==> src/rtl/cdb_arbiter.sv <==
// cdb_arbiter
//   Common Data Bus arbiter for the Tomasulo datapath. Three functional-unit
//   sources hand in completed results; each source owns a 2-entry FIFO, and
//   one buffered result per cycle is broadcast on the CDB, picked round-robin
//   starting after the most recently granted source.
//
// Handshake (valid/ready, per source i):
//   A transfer happens at a rising Clock edge when Fu_valid[i] and Fu_ready[i]
//   are both 1. Fu_ready[i] depends only on the registered FIFO count, never on
//   Fu_valid or on the pop happening in the same cycle. A source holds its data
//   stable while Fu_valid is high and ready is low.
//
// Ports:
//   Clock            single clock, rising edge
//   Reset            synchronous, active-low
//   Fu_valid[2:0]    source i presents a result
//   Fu_data0..2      result of source i
//   Fu_ready[2:0]    FIFO i can accept this cycle
//   Qi_CDB           registered tag of the broadcast, NO_TAG when idle
//   Qi_CDB_data      registered broadcast data, Vj_Vk_sem_valor when idle
//   Broadcast_count  broadcasts since reset, wraps at 16 bits
module cdb_arbiter #(
  parameter int                 DATA_W          = 16,
  parameter int                 TAG_W           = 4,
  parameter logic [TAG_W-1:0]   TAG_SRC0        = 4'd1,
  parameter logic [TAG_W-1:0]   TAG_SRC1        = 4'd2,
  parameter logic [TAG_W-1:0]   TAG_SRC2        = 4'd3,
  parameter logic [TAG_W-1:0]   NO_TAG          = 4'd0,
  parameter logic [DATA_W-1:0]  Vj_Vk_sem_valor = 16'hFFF0
) (
  input  logic              Clock,
  input  logic              Reset,
  input  logic [2:0]        Fu_valid,
  input  logic [DATA_W-1:0] Fu_data0,
  input  logic [DATA_W-1:0] Fu_data1,
  input  logic [DATA_W-1:0] Fu_data2,
  output logic [2:0]        Fu_ready,
  output logic [TAG_W-1:0]  Qi_CDB,
  output logic [DATA_W-1:0] Qi_CDB_data,
  output logic [15:0]       Broadcast_count
);

  // Per-source FIFO storage and bookkeeping
  logic [DATA_W-1:0] mem [3][2];
  logic              head [3];
  logic              tail [3];
  logic [1:0]        cnt [3];

  // Source index of the previous grant; reset to 2 so source 0 goes first
  logic [1:0]        last_grant;

  logic [DATA_W-1:0] fu_data [3];
  logic [2:0]        nonempty;
  logic [2:0]        push_vec;
  logic [2:0]        pop_vec;
  logic              grant_valid;
  logic [1:0]        grant_idx;
  logic [1:0]        order0, order1, order2;
  logic [TAG_W-1:0]  grant_tag;
  logic [DATA_W-1:0] grant_data;

  assign fu_data[0] = Fu_data0;
  assign fu_data[1] = Fu_data1;
  assign fu_data[2] = Fu_data2;

  always_comb begin
    for (int i = 0; i < 3; i++) begin
      Fu_ready[i] = (cnt[i] != 2'd2);
      nonempty[i] = (cnt[i] != 2'd0);
    end
  end

  assign push_vec = Fu_valid & Fu_ready;

  // Round-robin search order starting at last_grant+1 (mod 3)
  always_comb begin
    order0 = 2'd0;
    order1 = 2'd1;
    order2 = 2'd2;
    case (last_grant)
      2'd0: begin order0 = 2'd1; order1 = 2'd2; order2 = 2'd0; end
      2'd1: begin order0 = 2'd2; order1 = 2'd0; order2 = 2'd1; end
      default: begin order0 = 2'd0; order1 = 2'd1; order2 = 2'd2; end
    endcase
  end

  // Grant decision uses only pre-edge FIFO state, so a result pushed this
  // cycle can never be broadcast in the same cycle.
  always_comb begin
    grant_valid = 1'b0;
    grant_idx   = 2'd0;
    if (nonempty[order0]) begin
      grant_valid = 1'b1;
      grant_idx   = order0;
    end else if (nonempty[order1]) begin
      grant_valid = 1'b1;
      grant_idx   = order1;
    end else if (nonempty[order2]) begin
      grant_valid = 1'b1;
      grant_idx   = order2;
    end
  end

  always_comb begin
    pop_vec    = 3'b000;
    grant_tag  = TAG_SRC2;
    grant_data = mem[2][head[2]];
    case (grant_idx)
      2'd0: begin grant_tag = TAG_SRC0; grant_data = mem[0][head[0]]; end
      2'd1: begin grant_tag = TAG_SRC1; grant_data = mem[1][head[1]]; end
      default: begin grant_tag = TAG_SRC2; grant_data = mem[2][head[2]]; end
    endcase
    if (grant_valid) begin
      pop_vec = 3'b001 << grant_idx;
    end
  end

  // FIFO state
  always_ff @(posedge Clock) begin
    if (!Reset) begin
      for (int i = 0; i < 3; i++) begin
        head[i] <= 1'b0;
        tail[i] <= 1'b0;
        cnt[i]  <= 2'd0;
      end
    end else begin
      for (int i = 0; i < 3; i++) begin
        if (push_vec[i]) begin
          mem[i][tail[i]] <= fu_data[i];
          tail[i]         <= ~tail[i];
        end
        if (pop_vec[i]) begin
          head[i] <= ~head[i];
        end
        case ({push_vec[i], pop_vec[i]})
          2'b10:   cnt[i] <= cnt[i] + 2'd1;
          2'b01:   cnt[i] <= cnt[i] - 2'd1;
          default: cnt[i] <= cnt[i];
        endcase
      end
    end
  end

  // Registered CDB outputs
  always_ff @(posedge Clock) begin
    if (!Reset) begin
      last_grant      <= 2'd2;
      Qi_CDB          <= NO_TAG;
      Qi_CDB_data     <= Vj_Vk_sem_valor;
      Broadcast_count <= 16'd0;
    end else if (grant_valid) begin
      last_grant      <= grant_idx;
      Qi_CDB          <= grant_tag;
      Qi_CDB_data     <= grant_data;
      Broadcast_count <= Broadcast_count + 16'd1;
    end else begin
      Qi_CDB          <= NO_TAG;
      Qi_CDB_data     <= Vj_Vk_sem_valor;
    end
  end

endmodule

==> config.mk <==
export PLATFORM = ihp-sg13g2
export DESIGN_NAME = cdb_arbiter
export DESIGN_NICKNAME = d
export VERILOG_FILES = /design/src/rtl/cdb_arbiter.sv
export SDC_FILE = /design/constraint.sdc
export NUM_CORES = 1
export LEC_CHECK = 0
export BUFFER_PORTS_ARGS = -buffer_cell sg13g2_buf_4
export CAP_MARGIN = 5
export CORE_AREA = 20 20 201 294
export DETAILED_ROUTE_END_ITERATION = 16
export DIE_AREA = 0 0 221 314
export HOLD_SLACK_MARGIN = 0.03
export PLACE_DENSITY = 0.46
export SLEW_MARGIN = 20
export SYNTH_ARGS = -nofsm -noshare
export SYNTH_HDL_FRONTEND = slang
export SYNTH_SLANG_ARGS = --single-unit
export TNS_END_PERCENT = 100
==> constraint.sdc <==
create_clock -name Clock -period 3.8 [get_ports Clock]
set_clock_uncertainty 0.05 [all_clocks]
set_input_delay 0.57 -clock Clock [delete_from_list [all_inputs] [get_ports Clock]]
set_output_delay 0.57 -clock Clock [all_outputs]
set_load 0.005 [all_outputs]
# Word-level counts from Yosys, hierarchy flattened
# Memory sizes are Yosys's and may differ from the RTL's.
# Cells that the tools add are included.
word_totals:
  ff_bits: 38
  ram_bits: 108
  inputBits: 53
  output_inout_bits: 39
  elab_cells: 176
  mem_count: 4
memory_table:
  columns: ["memory", "words", "width", "read_ports", "rd_clocked_by_memory_dff", "wr", "line", "source"]
  rows:
  - ["mem", 3, 32, 3, 0, 3, "44", "logic [DATA_W-1:0] mem [3][2];"]
  - ["cnt", 3, 2, 3, 0, 3, "47", "logic [1:0] cnt [3];"]
  - ["head", 3, 1, 3, 0, 3, "45", "logic head [3];"]
  - ["tail", 3, 1, 3, 0, 3, "46", "logic tail [3];"]
classes:
  n_addsub: 7
  magnitude_cmp: 12
  eq_ne: 11
  shift: 1
  n_mux: 97
  n_bitwise: 28
  n_reduce_logical: 12
ops:
  columns: ["op", "count"]
  rows:
  - ["$mux W16", 12]
  - ["$mux W32", 3]
  - ["$mux W1", 58]
  - ["$demux W16 S1", 3]
  - ["$pmux W16 S2", 1]
  - ["$mux W2", 12]
  - ["$add A16 B1 Y16 const B", 1]
  - ["$pmux W2 S2", 4]
  - ["$or A1 B1 Y1", 15]
  - ["$ge A2 B2 Y1 const B", 6]
  - ["$not A1 Y2", 6]
  - ["$eq A2 B1 Y1 const B", 5]
  - ["$lt A2 B3 Y1 const B", 3]
  - ["$add A2 B1 Y2 const B", 3]
  - ["$bmux W1 S2", 3]
  - ["$eq A2 B2 Y1 const B", 3]
  - ["$lt A2 B1 Y1 const B", 3]
  - ["$ne A2 B2 Y1 const B", 3]
  - ["$not A1 Y1", 6]
  - ["$reduce_bool A2 Y1", 3]
  - ["$reduce_or A2 Y1", 3]
  - ["$sub A2 B1 Y2 const B", 3]
  - ["$logic_not A2 Y1", 2]
  - ["$and A3 B3 Y3", 1]
  - ["other kinds (4)", 6]

# Depth between registers and ports, before layout
# Gate-level depths: netlist of the first run.
depth:
  depth_word: 16
  depth_mapped: 8
  depth_no_buf: 5

# Worst setup path after synthesis of the first run
# OpenSTA, ideal clock, no wires.
synth_timing:
  path_kind: "input -> register"
  startpoint: "in Reset"
  endpoint: "mem mem[0][54] (netlist name)"
  setup_time_ns: 0.122
  t_arrival_ns: 1.331
  t_required_ns: 3.628
  slack_ns: 2.297
  stages: 5
  n_path_buf: 3
  path_cell_list: "buf_1 -> nand4_1 -> buf_1 -> buf_1 -> mux2_1"
synth_rtl:
  columns: ["element", "line", "source"]
  rows:
  - ["from (decl)", "32", "input logic Reset,"]
  - ["to (decl)", "44", null]

==> results.py, run 1 <==
metrics = {
    "clock_network": {
        "cts_tree": "built",
        "numCtsBuffers": 49,
        "clk_pin_slew_ns": 0.03,
        "htreeDepth": 5,
        "cts_setup_buffers": 0,
        "clockBufferDepth": 3,
        "cts_sinks": 144,
        "cts_hold_buf": 0,
        "clock_latency_ns": 0.37,
        "cts-resized-gates": 0,
        "root_buffer": "buf_8",
    },
    "synthesis": {
        "ys_warn_count": 2,
        "synth_cell_type_count": 35,
        "netlist_area_um2": 12100,
        "synth.area.mux_share_pct": 22.0,
        "avgSynthCellArea_um2": 22.9,
        "synthSimpleGateAreaFrac_pct": 9.04,
        "synth_comb_area_leader": "multiplexers",
        "synth_seq_cells": 144,
        "synthXorXnorAreaFrac_pct": 2.28,
        "synth_compound_area_share_pct": 3.96,
        "netlist_instances": 529,
        "seq_area_frac_synth_pct": 58.2,
    },
    "setup_path": {
        "worstPathCellList": "nor4_2 -> nor2b_2 -> or2_1 -> buf_1 -> buf_1 -> a22oi_1 -> nand3_1",
        "regToRegSetupSlack_ns": 2.01,
        "crit_required_ns": 3.99,
        "crit_path_end_kind": "flop",
        "r2r-end": "Qi_CDB_data[6]$_SDFF_PN1_",
        "critPathTopFamily": "simple AND/OR/NAND/NOR gates",
        "crit_end": "Qi_CDB_data[6]$_SDFF_PN1_",
        "crit_buf_inv": 2,
        "crit_start": "cnt[1][0]$_SDFFCE_PN0P_",
        "critPathArrivalTime_ns": 1.98,
        "regToRegStartpoint": "cnt[1][0]$_SDFFCE_PN0P_",
        "cpMostUsedCell": "buf_1",
        "cp.depth": 7,
        "cp_max_fo": 8,
        "cp_slowest_cell": "nor4_2",
        "rr_worst_depth": 7,
        "criticalPathCategory": "reg -> reg",
        "max_stage_delay_ns": 0.41,
        "cp-start-kind": "flop",
    },
    "flow_run": {
        "maxCapViolCount": 0,
    },
    "outcome": {
        "outcome": "complete, but fails checks",
        "failed_checks": "max-fanout violations",
    },
    "placed_design": {
        "dp.final_hpwl_mm": 18.4,
        "place.gp.congestion": 0.501,
        "numPortBuffers": 89,
        "numPlacedInstances": 755,
    },
    "route": {
        "wirelength_mm": 23.5,
        "wl_metal2_mm": 13.0,
        "drc_errors": 0,
        "drt_iter0_markers": 114,
        "via_count": 4305,
        "wl_metal3_mm": 10.5,
        "ant_nets": 0,
        "viasPerCell": 5.25,
        "wire_per_inst_um": 28.7,
        "drt_pass1_iterations": 4,
        "dr_wl_metal4_um": 39,
    },
    "timing": {
        "fin_setup_tns_ns": 0,
        "fin_crit_sh_pct": 47.1,
        "drv_slew": 0,
        "hold_violations": 0,
        "post-route-min-period_ns": 1.79,
        "relSlewSlack_pct": 78.6,
        "setup_viol": 0,
        "drv_fanout": 1,
        "fmax_ghz": 0.559,
        "rsz0062_at_grt": "false",
        "hold_ws_ns": 0.256,
        "tightest_slew_ns": 0.537,
    },
    "final_layout": {
        "final_layout_size_suffix_gt1_share_pct": 17.7,
        "diodes": 0,
        "syn_to_final_growth_pct": 30.4,
        "nets": 859,
        "layoutNonFillerInstCount": 820,
    },
    "floorplanning": {
        "die_w_um": 221,
        "well_tap_count": 0,
        "initial_core_util_pct": 25.0,
        "die-area_um2": 69400,
        "io_pins": 92,
        "num_rows": 71,
        "core_area_um2": 48400,
        "die_h_um": 314,
    },
    "power": {
        "swShare_pct": 18.6,
        "switchingPower_mw": 0.949,
        "internal-power_mw": 4.15,
        "p_comb_share_pct": 13.0,
        "seqPwrFrac_pct": 51.4,
        "clkPwrFrac_pct": 35.6,
        "ir_drop_mv": 3.69,
        "power_leakage_nw": 2130,
        "cellPowerDensity_nw_per_um2": 322,
    },
    "hold_path": {
        "hp-class": "reg -> reg",
    },
    "global_routing": {
        "grt_pass1_wl_mm": 35.2,
        "grt_max_degree": 17,
        "grt_pass1_vias": 4898,
        "antenna_found_initial": 0,
        "grt_remaining_overflow": 0,
        "grtUsageTotal_pct": 4.68,
    },
}
==> synthesized netlist by cell type <==
cell	n	area, um^2
mux2_1	147	2670
dfrbpq_1	144	7050
nand3_1	38	345
nor2_1	27	196
buf_1	22	160
a21oi_1	18	163
nand2_1	18	131
a22oi_1	17	184
xor2_1	13	189
nand4_1	12	131
buf_2	9	81.6
inv_1	9	49.0
nand2b_1	6	54.4
xnor2_1	6	87.1
and2_1	4	36.3
buf_4	4	58.1
buf_8	4	94.3
o21ai_1	4	36.3
a21o_1	3	38.1
a21oi_2	3	43.5
and4_1	3	43.5
or3_1	3	38.1
buf_16	2	90.7
nor2b_1	2	18.1
a221oi_1	1	14.5
and3_1	1	12.7
nand2b_2	1	14.5
nand3b_1	1	12.7
nor2b_2	1	12.7
nor3_1	1	9.07
nor4_2	1	21.8
or2_1	1	9.07
or2_2	1	10.9
tiehi	1	7.26
tielo	1	7.26
==> kinds of logic after synthesis <==
logic type / Yosys count
xor+xnor: 19
mux: 147
compound gates: 46
buf+inv: 50
flops: 144
simple gates: 121
other cells: 2
==> power groups by stage <==
stage               registers, mW  clock network (mW)  logic (mW)
finish                       2.62                1.82       0.660
floorplan                    2.59                   0       0.491
detailed placement           2.65                   0       0.672
global placement             2.64                   0       0.670
global route                 2.65                1.92       0.735
CTS                          2.63                1.85       0.678
==> metal layers <==
layer / part of all wire (%) / track usage (%) / up-vias
Metal1: - / - / 2415
Metal2: 55 / 11.6 / 1878
Metal3: 45 / 7.54 / 12
Metal4: 0.17 / 0 / 0
Metal5: 0 / 0 / -
==> metrics by stage <==
step                      setup WS, ns  cell area (um^2)  total power, mW  utilization, %
after CTS                         1.96             15800             5.15            32.6
after global routing              1.82             15800             5.31            32.6
after global placement            1.77             14200             3.31            29.4
final                             2.01             15800             5.10            32.6
after detailed placement          1.79             14200             3.32            29.4
after floorplan                   2.30             13200             3.08               -
==> tightest hold or removal path, delay by kind of cell (launching register included) <==
| kind | cells | cell delay [ns] |
|---|---|---|
| DFF | 1 | 0.18 |
| and+or+nand+nor | 1 | 0.04 |
| AOI/OAI and AO/OA | 1 | 0.05 |
==> worst min path at each step <==
stage / start / end / slack, ns / cells after the start
detailed placement: last_grant[0]$_SDFFE_PN0P_ / last_grant[0]$_SDFFE_PN0P_ / 0.25 / 2
CTS: last_grant[0]$_SDFFE_PN0P_ / last_grant[0]$_SDFFE_PN0P_ / 0.26 / 2
global placement: last_grant[0]$_SDFFE_PN0P_ / last_grant[0]$_SDFFE_PN0P_ / 0.26 / 2
global route: mem[0][94]$_DFFE_PP_ / mem[0][94]$_DFFE_PP_ / 0.27 / 1
finish: last_grant[0]$_SDFFE_PN0P_ / last_grant[0]$_SDFFE_PN0P_ / 0.26 / 2
floorplan: last_grant[0]$_SDFFE_PN0P_ / last_grant[0]$_SDFFE_PN0P_ / 0.23 / 2
==> registers in the layout (all words and copies together), names as in the netlist <==
register / count
Broadcast_count: 16
Qi_CDB: 2
last_grant: 2
cnt: 6
mem: 96
Qi_CDB_data: 16
head: 3
tail: 3
==> cell usage in the layout (no fill, tap or decap), drive strengths merged <==
cell type / n
a21o: 3
a21oi: 21
a221oi: 1
a22oi: 17
and2: 4
and3: 1
and4: 3
buf: 172
dfrbpq: 144
inv: 25
mux2: 147
nand2: 18
nand2b: 7
nand3: 38
nand3b: 1
nand4: 12
nor2: 27
nor2b: 3
nor3: 1
nor4: 1
o21ai: 4
or2: 2
or3: 3
tiehi: 144
tielo: 2
xnor2: 6
xor2: 13
==> cell type report <==
class / count / area, um^2
Fill cell: 3175 / 32600
Sequential cell: 144 / 7050
Multi-Input combinational cell: 333 / 4520
Timing Repair Buffer: 123 / 1540
Clock buffer: 49 / 1500
Tie cell: 146 / 1060
Clock inverter: 16 / 87.1
Inverter: 9 / 49.0
Note: power is estimated with default switching activity, not from simulation.
==> inputs of run 2 (changes only) <==
==> constraint.sdc (replaced) <==
create_clock -name Clock -period 1.9 [get_ports Clock]
set_clock_uncertainty 0.05 [all_clocks]
set_input_delay 0.285 -clock Clock [delete_from_list [all_inputs] [get_ports Clock]]
set_output_delay 0.285 -clock Clock [all_outputs]
set_load 0.005 [all_outputs]
==> run 2 against run 1 <==
  * The run still ends with max-fanout violations unresolved
  * Setup slack got worse by 1.6 ns
  * Worst hold slack worse by 0.20 ns
  * Cell area grew 2.8%
  * Highest routed layer unchanged
==> results.py, run 2 (synthesis results as in run 1) <==
metrics = {
    "outcome": {
        "outcome": "complete, but fails checks",
        "failed_checks": "max-fanout violations",
    },
    "floorplanning": {
        "die_w_um": 221,
        "io_pins": 92,
        "well_tap_count": 0,
        "num_rows": 71,
        "die_h_um": 314,
        "core_area_um2": 48400,
        "die-area_um2": 69400,
        "initial_core_util_pct": 25.0,
    },
    "timing": {
        "tightest_slew_ns": 0.549,
        "fmax_ghz": 0.681,
        "rsz0062_at_grt": "false",
        "post-route-min-period_ns": 1.47,
        "hold_violations": 0,
        "drv_fanout": 1,
        "fin_crit_sh_pct": 77.3,
        "relSlewSlack_pct": 78.1,
        "setup_viol": 0,
        "drv_slew": 0,
        "fin_setup_tns_ns": 0,
    },
    "setup_path": {
        "regToRegStartpoint": "cnt[2][0]$_DFFE_PP_",
        "regToRegSetupSlack_ns": 0.43,
        "criticalPathCategory": "reg -> reg",
        "crit_required_ns": 2.10,
        "critPathArrivalTime_ns": 1.67,
        "cp-start-kind": "flop",
        "critPathTopFamily": "compound AO/OA/AOI/OAI gates",
        "crit_path_end_kind": "flop",
        "rr_worst_depth": 6,
        "cp.depth": 6,
        "worstPathCellList": "nor2_1 -> o21ai_1 -> a21oi_1 -> buf_1 -> a22oi_1 -> nand3_1",
        "crit_buf_inv": 1,
        "crit_end": "Qi_CDB_data[12]$_SDFF_PN1_",
        "cp_max_fo": 8,
        "r2r-end": "Qi_CDB_data[12]$_SDFF_PN1_",
        "cp_slowest_cell": "a21oi_1",
        "max_stage_delay_ns": 0.34,
        "crit_start": "cnt[2][0]$_DFFE_PP_",
    },
    "final_layout": {
        "final_layout_size_suffix_gt1_share_pct": 17.7,
        "layout_commonest_cell": "mux2_1",
        "final_cell_mix": "147 x mux2_1, 144 x dfrbpq_1, 144 x tiehi",
        "syn_to_final_growth_pct": 34.1,
        "largest_register_ffs": 96,
        "diodes": 0,
        "nets": 888,
    },
    "power": {
        "power_mw": 10.2,
        "power_leakage_nw": 2120,
        "ir_drop_mv": 7.03,
        "cellPowerDensity_nw_per_um2": 629,
    },
    "route": {
        "ant_nets": 0,
        "wirelength_mm": 24.0,
        "drt_pass1_iterations": 4,
        "drc_errors": 0,
        "drt_iter0_markers": 150,
        "via_count": 4405,
        "wire_per_inst_um": 28.2,
        "viasPerCell": 5.19,
    },
    "global_routing": {
        "grtUsageTotal_pct": 4.73,
        "grt_pass1_vias": 4892,
        "grt_remaining_overflow": 0,
        "antenna_found_initial": 0,
        "grt_max_degree": 17,
        "grt_pass1_wl_mm": 35.6,
    },
    "clock_network": {
        "htreeDepth": 5,
        "numCtsBuffers": 49,
        "cts_tree": "built",
        "root_buffer": "buf_8",
        "cts_hold_buf": 21,
        "clock_latency_ns": 0.37,
        "cts-resized-gates": 0,
        "clockBufferDepth": 3,
        "cts_sinks": 144,
        "cts_setup_buffers": 0,
        "clk_pin_slew_ns": 0.03,
    },
    "placed_design": {
        "numPortBuffers": 89,
        "dp.final_hpwl_mm": 18.7,
        "place.gp.congestion": 0.502,
    },
    "flow_run": {
        "maxCapViolCount": 0,
    },
    "hold_path": {
        "hp-class": "in -> reg",
    },
}
[run 2: metal layers]
metal	up-vias	track usage, %	wire (um)
Metal1	2481	-	-
Metal2	1906	11.3	13000
Metal3	18	7.69	10700
Metal4	0	0.322	194
Metal5	-	0	0
[run 2: final cells by class]
type | instances | area [um^2]
fillers | 3106 | 32200
flip-flops and latches | 144 | 7050
multi-input cells | 333 | 4520
repair buffers | 152 | 1990
clock buffers | 49 | 1500
tie cells | 146 | 1060
clock inverters | 16 | 87.1
inverters | 9 | 49.0
[run 2: how the worst min path moves through the flow]
| stage | slack (ns) | depth (start not counted) | end | start |
|---|---|---|---|---|
| detailed placement | 0.25 | 2 | last_grant[0]$_SDFFE_PN0P_ | last_grant[0]$_SDFFE_PN0P_ |
| CTS | 0.03 | 2 | mem[0][62]$_DFFE_PP_ | Fu_data1[14] |
| floorplan | 0.23 | 2 | last_grant[0]$_SDFFE_PN0P_ | last_grant[0]$_SDFFE_PN0P_ |
| finish | 0.06 | 2 | mem[0][95]$_DFFE_PP_ | Fu_data2[15] |
| global route | 0.03 | 2 | mem[0][42]$_DFFE_PP_ | Fu_data1[10] |
| global placement | 0.26 | 1 | mem[0][90]$_DFFE_PP_ | mem[0][90]$_DFFE_PP_ |
[run 2: per-stage QoR]
| stage | cells | worst slack [ns] | cell area [um^2] | utilization, % | hold WS (ns) |
|---|---|---|---|---|---|
| after floorplan | 673 | 0.645 | 13200 | - | 0.228 |
| after global placement | 760 | 0.412 | 14300 | 29.5 | 0.259 |
| after detailed placement | 760 | 0.410 | 14300 | 29.5 | 0.249 |
| after CTS | 846 | 0.392 | 16200 | 33.5 | 0.0311 |
| after global routing | 849 | 0.253 | 16300 | 33.6 | 0.0305 |
| final | 849 | 0.431 | 16300 | 33.6 | 0.0602 |
[run 2: power breakdown]
part | internal (mW) | switching, mW | total [mW]
sequential | 5.00 | 0.250 | 5.25
clock | 2.52 | 1.10 | 3.63
combinational | 0.810 | 0.548 | 1.36
total | 8.33 | 1.90 | 10.2
[run 2: worst register-to-register path: stages (launching register included)]
cell and delay, ns:
dfrbpq_1 0.20, nor2_1 0.18, o21ai_1 0.14, a21oi_1 0.34
buf_1 0.25, a22oi_1 0.13, nand3_1 0.06
==> inputs of run 3 (changes only) <==
--- a/config.mk
+++ b/config.mk
@@ -5,11 +5,12 @@
 export SDC_FILE = /design/constraint.sdc
 export NUM_CORES = 1
 export LEC_CHECK = 0
+export ABC_AREA = 1
 export BUFFER_PORTS_ARGS = -buffer_cell sg13g2_buf_4
 export CAP_MARGIN = 5
-export CORE_AREA = 20 20 201 294
+export CORE_AREA = 20 20 202 295
 export DETAILED_ROUTE_END_ITERATION = 16
-export DIE_AREA = 0 0 221 314
+export DIE_AREA = 0 0 222 315
 export HOLD_SLACK_MARGIN = 0.03
 export PLACE_DENSITY = 0.46
 export SLEW_MARGIN = 20
==> constraint.sdc (replaced) <==
create_clock -name Clock -period 1.41 [get_ports Clock]
set_clock_uncertainty 0.05 [all_clocks]
set_input_delay 0.2115 -clock Clock [delete_from_list [all_inputs] [get_ports Clock]]
set_output_delay 0.2115 -clock Clock [all_outputs]
set_load 0.005 [all_outputs]
==> run 3 against run 2 <==
  * The flow still finishes with violations (max-fanout violations)
  * Maximum frequency is 8.9% higher
  * Setup slack worse by 0.37 ns
  * Global-route usage is 0.40 points higher
  * Die area is 0.77% higher
  * Non-clock buffer count is 84 higher
  * Power is 74% higher
  * Worst hold slack better by 0.013 ns
  * Sequential power is 57% higher
  * First-iteration DRC count is 3.3% higher
==> results.py, run 3 <==
metrics = {
    "timing": {
        "hold_ws_ns": 0.0734,
        "rsz0062_at_grt": "true",
        "tightest_slew_ns": 0.228,
        "drv_slew": 0,
        "post-route-min-period_ns": 1.35,
        "hold_violations": 0,
        "drv_fanout": 1,
        "fmax_ghz": 0.741,
        "relSlewSlack_pct": 90.9,
        "fin_crit_sh_pct": 95.7,
        "setup_viol": 0,
    },
    "final_layout": {
        "largest_register_ffs": 96,
        "layoutNonFillerInstCount": 1151,
        "final_cell_mix": "149 x nand2_1, 144 x tiehi, 140 x dfrbpq_1",
        "fillers": 3277,
        "final_area_um2": 17700,
        "nets": 1190,
        "seq_area_um2": 7060,
        "diodes": 0,
        "multiInputGateArea_um2": 4470,
        "syn_to_final_growth_pct": 44.7,
        "final_layout_size_suffix_gt1_share_pct": 20.1,
        "layout_commonest_cell": "nand2_1",
    },
    "setup_path": {
        "criticalPathCategory": "reg -> reg",
        "crit_path_end_kind": "flop",
        "critPathArrivalTime_ns": 1.55,
        "crit_start": "last_grant[1]$_SDFFE_PN1P_",
        "cp_max_fo": 5,
        "r2r-end": "Broadcast_count[9]$_SDFFE_PN0P_",
        "crit_required_ns": 1.61,
        "rr_worst_depth": 14,
        "cp-start-kind": "flop",
        "regToRegStartpoint": "last_grant[1]$_SDFFE_PN1P_",
        "regToRegSetupSlack_ns": 0.06,
    },
    "global_routing": {
        "grt_pass1_wl_mm": 39.8,
        "grt_remaining_overflow": 0,
        "grt_pass1_vias": 5889,
        "grtUsageTotal_pct": 5.12,
        "grt_max_degree": 17,
        "antenna_found_initial": 0,
    },
    "power": {
        "power_leakage_nw": 2080,
        "clkPwrFrac_pct": 27.5,
        "switchingPower_mw": 4.48,
        "cellPowerDensity_nw_per_um2": 1010,
        "seqPwrFrac_pct": 46.4,
        "internal-power_mw": 13.3,
        "p_comb_share_pct": 26.1,
        "ir_drop_mv": 17.9,
        "swShare_pct": 25.2,
    },
    "clock_network": {
        "htreeDepth": 5,
        "clockBufferDepth": 3,
        "cts_sinks": 144,
        "clk_pin_slew_ns": 0.03,
        "root_buffer": "buf_8",
        "cts_tree": "built",
        "clock_latency_ns": 0.38,
        "numCtsBuffers": 49,
    },
    "route": {
        "drt_pass1_iterations": 6,
        "wirelength_mm": 26.6,
        "viasPerCell": 4.85,
        "drt_iter0_markers": 155,
        "drc_errors": 0,
        "ant_nets": 0,
        "wire_per_inst_um": 23.1,
        "via_count": 5586,
    },
    "floorplanning": {
        "initial_core_util_pct": 24.7,
        "die_w_um": 222,
        "core_area_um2": 49400,
        "num_rows": 72,
        "well_tap_count": 0,
        "die-area_um2": 69900,
        "io_pins": 92,
        "die_h_um": 315,
    },
    "synthesis": {
        "synth_seq_cells": 144,
        "yosys.area.top_type": "dfrbpq_1",
        "netlist_instances": 745,
        "synth-main-ff-cell": "dfrbpq_1",
        "yosys-top-cells-count": "157 x nand2_1, 144 x dfrbpq_1, 109 x o21ai_1",
        "synth_area_leaders": "dfrbpq_1 58%, nand2_1 9.3%, o21ai_1 8.1%",
        "ys_warn_count": 2,
        "avgSynthCellArea_um2": 16.4,
        "synth_cell_type_count": 27,
        "yosys.area.top_type_share_pct": 57.8,
        "netlist_area_um2": 12200,
        "synth.most_common_cell": "nand2_1",
        "seq_area_frac_synth_pct": 57.8,
    },
    "hold_path": {
        "hp-class": "in -> reg",
        "hp-start": "Fu_valid[0]",
        "holdPathEnd": "cnt[0][1]$_SDFFCE_PN0P_",
        "hold_path_depth": 4,
    },
    "outcome": {
        "outcome": "complete, but fails checks",
        "failed_checks": "max-fanout violations",
    },
    "placed_design": {
        "numPortBuffers": 89,
        "place.gp.congestion": 0.490,
        "dp.final_hpwl_mm": 20.8,
        "numPlacedInstances": 1023,
        "placed_area_um2": 14900,
    },
    "flow_run": {
        "maxCapViolCount": 0,
    },
}
run 3: power groups by stage:
stage / clock network (mW) / registers (mW) / logic [mW]
after floorplan: 0 / 8.08 / 2.68
after global placement: 0 / 8.29 / 4.22
after detailed placement: 0 / 8.31 / 4.23
after CTS: 4.98 / 8.27 / 4.35
after global routing: 5.18 / 8.37 / 5.22
final: 4.88 / 8.24 / 4.64
run 3: how the worst max path moves through the flow:
stage                                           end  slack [ns]
finish              Broadcast_count[9]$_SDFFE_PN0P_        0.06
global route        Broadcast_count[9]$_SDFFE_PN0P_       -0.07
CTS                      Qi_CDB_data[13]$_SDFF_PN1_       0.008
detailed placement  Broadcast_count[6]$_SDFFE_PN0P_       -0.03
global placement    Broadcast_count[6]$_SDFFE_PN0P_       -0.02
floorplan                Qi_CDB_data[11]$_SDFF_PN1_        0.13
run 3: per-stage QoR:
stage               TNS (ns)  util (%)  power, mW  setup WS, ns
floorplan                  0         -       10.8         0.129
detailed placement   -0.0477      30.3       12.5       -0.0261
finish                     0      35.8       17.8        0.0608
global placement     -0.0239      30.3       12.5       -0.0180
CTS                        0      35.1       17.6       0.00775
global route          -0.274      35.8       18.8       -0.0685
run 3: final cells by class:
class / count / share of cell area (%)
flip-flops and latches: 144 / 40.0
repair buffers: 236 / 16.8
clock inverters: 16 / 0.493
clock buffers: 49 / 8.52
tie cells: 146 / 6.00
multi-input cells: 470 / 25.3
inverters: 90 / 2.91
run 3: what timing repair did:
action,CTS,global route
pin swaps,1,10
hold buffers,48,0
setup endpoints to repair,12,64
endpoints found under the hold margin,95,0
cloned,0,0
gates resized for setup,4,48
setup buffers,3,12
run 3: routing by layer:
metal | wire length (um) | up-vias | global-route usage (%)
Metal2 | 16000 | 2369 | 13.7
Metal1 | - | 3183 | -
Metal4 | 158 | 0 | 0.00626
Metal3 | 10400 | 34 | 7.43
Metal5 | 0 | - | 0
run 3: logic make-up (layout without fill, tap and decap cells):
family,count (synthesis),count (layout),synth area share [%]
and+or+nand+nor,281,281,18.6
AOI/OAI and AO/OA,154,154,11.6
DFF,144,144,57.8
buffers and inverters,129,391,6.78
muxes,31,31,4.61
xor gates and xnor gates,4,4,0.476
other,2,146,0.119
run 3: worst max-delay path, cell delays in order, from the launching register on:
cell and delay [ns]:
dfrbpq_2 0.21, inv_2 0.05, nand2_2 0.07, nor2_2 0.08, nor2_2 0.05, nand2_2 0.04, nor2_2 0.05, nand2_2 0.06
inv_4 0.05, nor2_2 0.08, nand3_1 0.09, buf_4 0.11, nor3_2 0.12, nor2_2 0.05, nor3_2 0.06
